[src/rtl/shift_sequencer.sv]
// shift_sequencer
//   Multi-cycle shift/rotate controller for the 16-bit ALU. Accepts one
//   command and applies one bit position per clock until the requested
//   amount has been shifted, then pulses done with result and flags.
//
// Ports
//   clk      in   system clock, rising-edge
//   rst_n    in   synchronous active-low reset
//   start    in   command request, sampled in IDLE or DONE only
//   op       in   000 SLL, 001 SRL, 010 SRA, 011 ROL, 100 ROR (others reserved)
//   amount   in   shift distance, 0..2^AMT_W-1
//   in_data  in   operand
//   busy     out  high while shifting
//   done     out  one-cycle pulse, result/flags valid
//   result   out  working register (shifted value)
//   carry    out  last bit shifted or rotated out
//   zero     out  result == 0
module shift_sequencer #(
   parameter int unsigned WIDTH = 16,
   parameter int unsigned AMT_W = 4
) (
   input  logic             clk,
   input  logic             rst_n,
   input  logic             start,
   input  logic [2:0]       op,
   input  logic [AMT_W-1:0] amount,
   input  logic [WIDTH-1:0] in_data,
   output logic             busy,
   output logic             done,
   output logic [WIDTH-1:0] result,
   output logic             carry,
   output logic             zero
);

   typedef enum logic [1:0] {
      IDLE  = 2'd0,
      SHIFT = 2'd1,
      DONE  = 2'd2
   } state_t;

   typedef enum logic [2:0] {
      OP_SLL = 3'b000,
      OP_SRL = 3'b001,
      OP_SRA = 3'b010,
      OP_ROL = 3'b011,
      OP_ROR = 3'b100
   } op_t;

   state_t           state_q, state_d;
   op_t              op_q, op_d;
   logic [WIDTH-1:0] work_q, work_d;
   logic             carry_q, carry_d;
   logic [AMT_W-1:0] count_q, count_d;

   // One 1-bit step: returns {bit shifted out, new value}.
   function automatic logic [WIDTH:0] step_fn(input op_t o, input logic [WIDTH-1:0] v);
      logic [WIDTH:0] r;
      case (o)
         OP_SLL:  r = {v[WIDTH-1], v[WIDTH-2:0], 1'b0};
         OP_SRL:  r = {v[0], 1'b0, v[WIDTH-1:1]};
         OP_SRA:  r = {v[0], v[WIDTH-1], v[WIDTH-1:1]};
         OP_ROL:  r = {v[WIDTH-1], v[WIDTH-2:0], v[WIDTH-1]};
         OP_ROR:  r = {v[0], v[0], v[WIDTH-1:1]};
         default: r = {1'b0, v};
      endcase
      return r;
   endfunction

   always_ff @(posedge clk) begin
      if (!rst_n) begin
         state_q <= IDLE;
         op_q    <= OP_SLL;
         work_q  <= '0;
         carry_q <= 1'b0;
         count_q <= '0;
      end else begin
         state_q <= state_d;
         op_q    <= op_d;
         work_q  <= work_d;
         carry_q <= carry_d;
         count_q <= count_d;
      end
   end

   always_comb begin
      state_d = state_q;
      op_d    = op_q;
      work_d  = work_q;
      carry_d = carry_q;
      count_d = count_q;
      case (state_q)
         IDLE, DONE: begin
            if (start) begin
               op_d    = op_t'(op);
               work_d  = in_data;
               carry_d = 1'b0;
               // Zero distance and reserved opcodes complete immediately
               // with the operand passed through unchanged.
               if (amount == '0 || op > 3'b100) begin
                  count_d = '0;
                  state_d = DONE;
               end else begin
                  count_d = amount;
                  state_d = SHIFT;
               end
            end else begin
               state_d = IDLE;
            end
         end
         SHIFT: begin
            {carry_d, work_d} = step_fn(op_q, work_q);
            count_d = count_q - AMT_W'(1);
            if (count_q == AMT_W'(1)) state_d = DONE;
         end
         default: state_d = IDLE;
      endcase
   end

   assign busy   = (state_q == SHIFT);
   assign done   = (state_q == DONE);
   assign result = work_q;
   assign carry  = carry_q;
   assign zero   = (work_q == '0);

endmodule

[config.mk]
export PLATFORM = asap7
export DESIGN_NAME = shift_sequencer
export DESIGN_NICKNAME = d
export VERILOG_FILES = /design/src/rtl/shift_sequencer.sv
export SDC_FILE = /design/constraint.sdc
export NUM_CORES = 1
export LEC_CHECK = 0
export BUFFER_PORTS_ARGS = -buffer_cell BUFx2_ASAP7_75t_R
export CORE_ASPECT_RATIO = 1.4
export CORE_MARGIN = 1.5
export CORE_UTILIZATION = 53
export CORNER = TC
export DETAILED_ROUTE_END_ITERATION = 8
export PLACE_DENSITY = 0.9
export SYNTH_ARGS = -nofsm -noshare
export SYNTH_HDL_FRONTEND = slang
export SYNTH_SLANG_ARGS = --single-unit
[constraint.sdc]
# times in ps, capacitances in fF
create_clock -name clk -period 480 [get_ports clk]
set_input_delay 96 -clock clk [delete_from_list [all_inputs] [get_ports clk]]
set_output_delay 96 -clock clk [all_outputs]
set_load 2 [all_outputs]
==> key figures <==
Pwr
  • Seq pwr share: 0.468
  • Peak VDD IR: roughly 3000 uV
  • Net Sw Power: approximately 60 uW
  • Clock power frac: 0.171
  • Switching share of power: 0.3430
  • Internal power: between 100 and 150 uW
  • Leakage power: around 21 nW
  • Cell Pwr Density: approximately 6400 mW/mm^2
  • Combinational Power Share: 0.361

STA
  • RSZ-0062 raised after global routing: false
  • Setup TNS: 0 ps
  • Slew HR: 0.6553
  • Setup Skew: between 5 and 6 ps
  • Slew Viols, Final: 0
  • Final period utilization: 0.8021
  • Clock period minus worst slack: about 390 ps
  • Worst Tran Pin Value: around 110 ps
  • Final hold slack: 61.69 ps
  • Endpoints failing hold: 0
  • Final setup vio count: 0
  • Fmax: roughly 2.6 GHz

Detailed routing
  • Total wire length: between 500 and 600 um
  • Via density: between 7 and 8
  • Vias: slightly below 2000
  • Initial DRC Count: 106
  • Routed Antenna Nets: 0
  • Router iterations before antenna repair: 4
  • Drc violations: 0
  • Routed WL per cell: between 1.5 and 2 um

Status
  • Outcome: finished clean

Clock tree
  • CTS tree: built
  • CTS Root Cell: BUFx2
  • H-Tree Level Count: 1
  • CTS Sinks: 26
  • Clock Latency Late Sink: a little over 50 ps
  • CTS buffer count: 3
  • Post-CTS Setup Repair Bufs: 0
  • Clock transition at the registers of the reported paths: approximately 45 ps
  • Clk buf depth: 2
  • Post-CTS sizing: 0
  • CTS Hold Buffers Added: 0

Finish
  • Commonest cells after routing, fill and taps aside: BUFx2, DFFHQNx1, INVx1, OA211x2, AO221x1
  • Commonest non-fill, non-tap cell in the layout: BUFx2
  • Share of cells above drive strength 1: 0.4178
  • Area grow syn2layout: 17.07%
  • Fillers: 226
  • Ant diodes: 0
  • Final nets: 240

Synthesis
  • FF+latch count, synth: 26
  • Yosys warnings: 1
  • Sequential fraction of the synthesis area: 0.3275
  • Synth unique cells: 32
  • Synthesized area: 23.15 um^2
  • Post-synthesis adder-cell area fraction: 0
  • Largest family of logic cells by synthesized area: compound AO/OA/AOI/OAI gates
  • Post-synthesis xor/xnor area fraction: 0.01448
  • Syn nets: just over 200
  • Syn_area_per_cell: roughly 0.13 um^2
  • Cells after Synth: 178
  • Compound-Gate Fraction of Synth Area: 0.4081
  • Simple-Gate Fraction of Synth Area: 0.1398

Global route
  • Largest net degree at the start of global routing: 40
  • Vias in the first global route: 1793
  • First-pass GRT wire length: 799 um
  • Global route overflow: 0
  • Gr usage total: 0.06441

Floorplan
  • Total core area: 42.05 um^2
  • IO Pins: 46
  • Initial core utilization: 0.5506
  • Die area: ~93 um^2
  • # rows: 28
  • Die width: around 8.6 um
  • Die height: ~11 um

Place
  • Final estimated routing congestion in global placement: between 0.5 and 0.6
  • IO Port Bufs: between 40 and 50
  • HPWL Detailed: 391.8 um

Worst setup path
  • Setup Crit Path Kind: flop to primary output
  • CP Data Required Time: 384 ps
  • R2R Setup Slk: 203 ps
  • FF-to-FF Start: state_q[0]
  • Crit path from: state_q[0]
  • CP startpoint kind: flop
  • Critical Path Sink: busy
  • Crit Reg-Reg Endpoint: result[6]
  • CP arrival: around 290 ps
  • Crit. End Element: primary output
  • Reg2Reg Depth: 5
  • Critical path peak fanout: 23

Flow run
  • Max-cap viol count: 0

Min path
  • Hold crit path type: primary input to flop
  • Hold Path Depth: 3
registers in the layout, summed over array words and instances, names as in the netlist:
name	count
op_q	3
carry	1
state_q	2
result	16
count_q	4
cells by family after synthesis:
logic type      after synthesis
compound gates               75
buf+inv                      41
xor+xnor                      2
flops                        26
simple gates                 34
cells in the mapped netlist (all sizes together):
library cell / n / area share
XNOR2: 2 / 0.014
AO221: 17 / 0.11
OAI21: 1 / 0.0050
AOI21: 5 / 0.025
NOR2: 1 / 0.0038
AND3: 3 / 0.011
DFFHQN: 26 / 0.33
AND4: 5 / 0.022
OR2: 2 / 0.0076
AOI22: 1 / 0.0063
OA21: 1 / 0.0044
AO32: 15 / 0.076
NAND2: 7 / 0.029
OR3: 3 / 0.011
OA211: 21 / 0.11
AND2: 9 / 0.037
AOI211: 2 / 0.015
OR4: 3 / 0.013
BUF: 14 / 0.056
INV: 27 / 0.054
AO31: 2 / 0.020
AND5: 1 / 0.0050
AO21: 9 / 0.034
OA31: 1 / 0.0094
critical path, stage by stage (launching register included):
cell,delay [ps]
DFFHQNx1,96
INVx4,23
NAND2x2,39
INVx3,41
BUFx2,35
power by group through the flow:
stage / clock (mW) / sequential [mW] / combinational [mW]
finish: 0.0297 / 0.0814 / 0.0628
floorplan: 0 / 0.0822 / 0.0537
CTS: 0.0299 / 0.0814 / 0.0628
detailed placement: 0 / 0.0843 / 0.0626
global route: 0.0317 / 0.0819 / 0.0657
global placement: 0 / 0.0842 / 0.0621
cell type report:
type                            count  area, um^2  area share
Inverter                           27       1.254     0.04626
Multi-Input combinational cell    111       13.02      0.4804
Timing Repair Buffer               45       3.281      0.1210
Sequential cell                    26       7.582      0.2797
Tap cell                           56       1.633     0.06025
Clock buffer                        4      0.3353     0.01237
routing by layer:
layer,vias up,GRT usage,routed length (um)
M1,751,-,-
M2,993,0.1304,170
M3,170,0.1408,263
M4,26,0.01756,50
M5,0,0.02043,26
M6,0,0,0
M7,-,0,0
through the flow:
stage | setup slack [ps] | cells | cell area [um^2] | total power, mW | utilization
CTS | 99.85 | 269 | 27.10 | 0.1741 | 0.6446
global route | 83.56 | 269 | 27.10 | 0.1793 | 0.6446
floorplan | 221.7 | 178 | 23.15 | 0.1359 | -
detailed placement | 163.7 | 265 | 26.77 | 0.1469 | 0.6366
global placement | 167.4 | 265 | 26.77 | 0.1463 | 0.6366
finish | 94.99 | 269 | 27.10 | 0.1739 | 0.6446
worst min path at each step:
stage / startpoint / end / slack, ps
global placement: result[10] / result[10] / 77
global route: amount[2] / count_q[2] / 60
floorplan: result[0] / result[0] / 74
finish: amount[2] / count_q[2] / 62
detailed placement: result[10] / result[10] / 77
CTS: amount[2] / count_q[2] / 62
(Power assumes the default switching activity.)
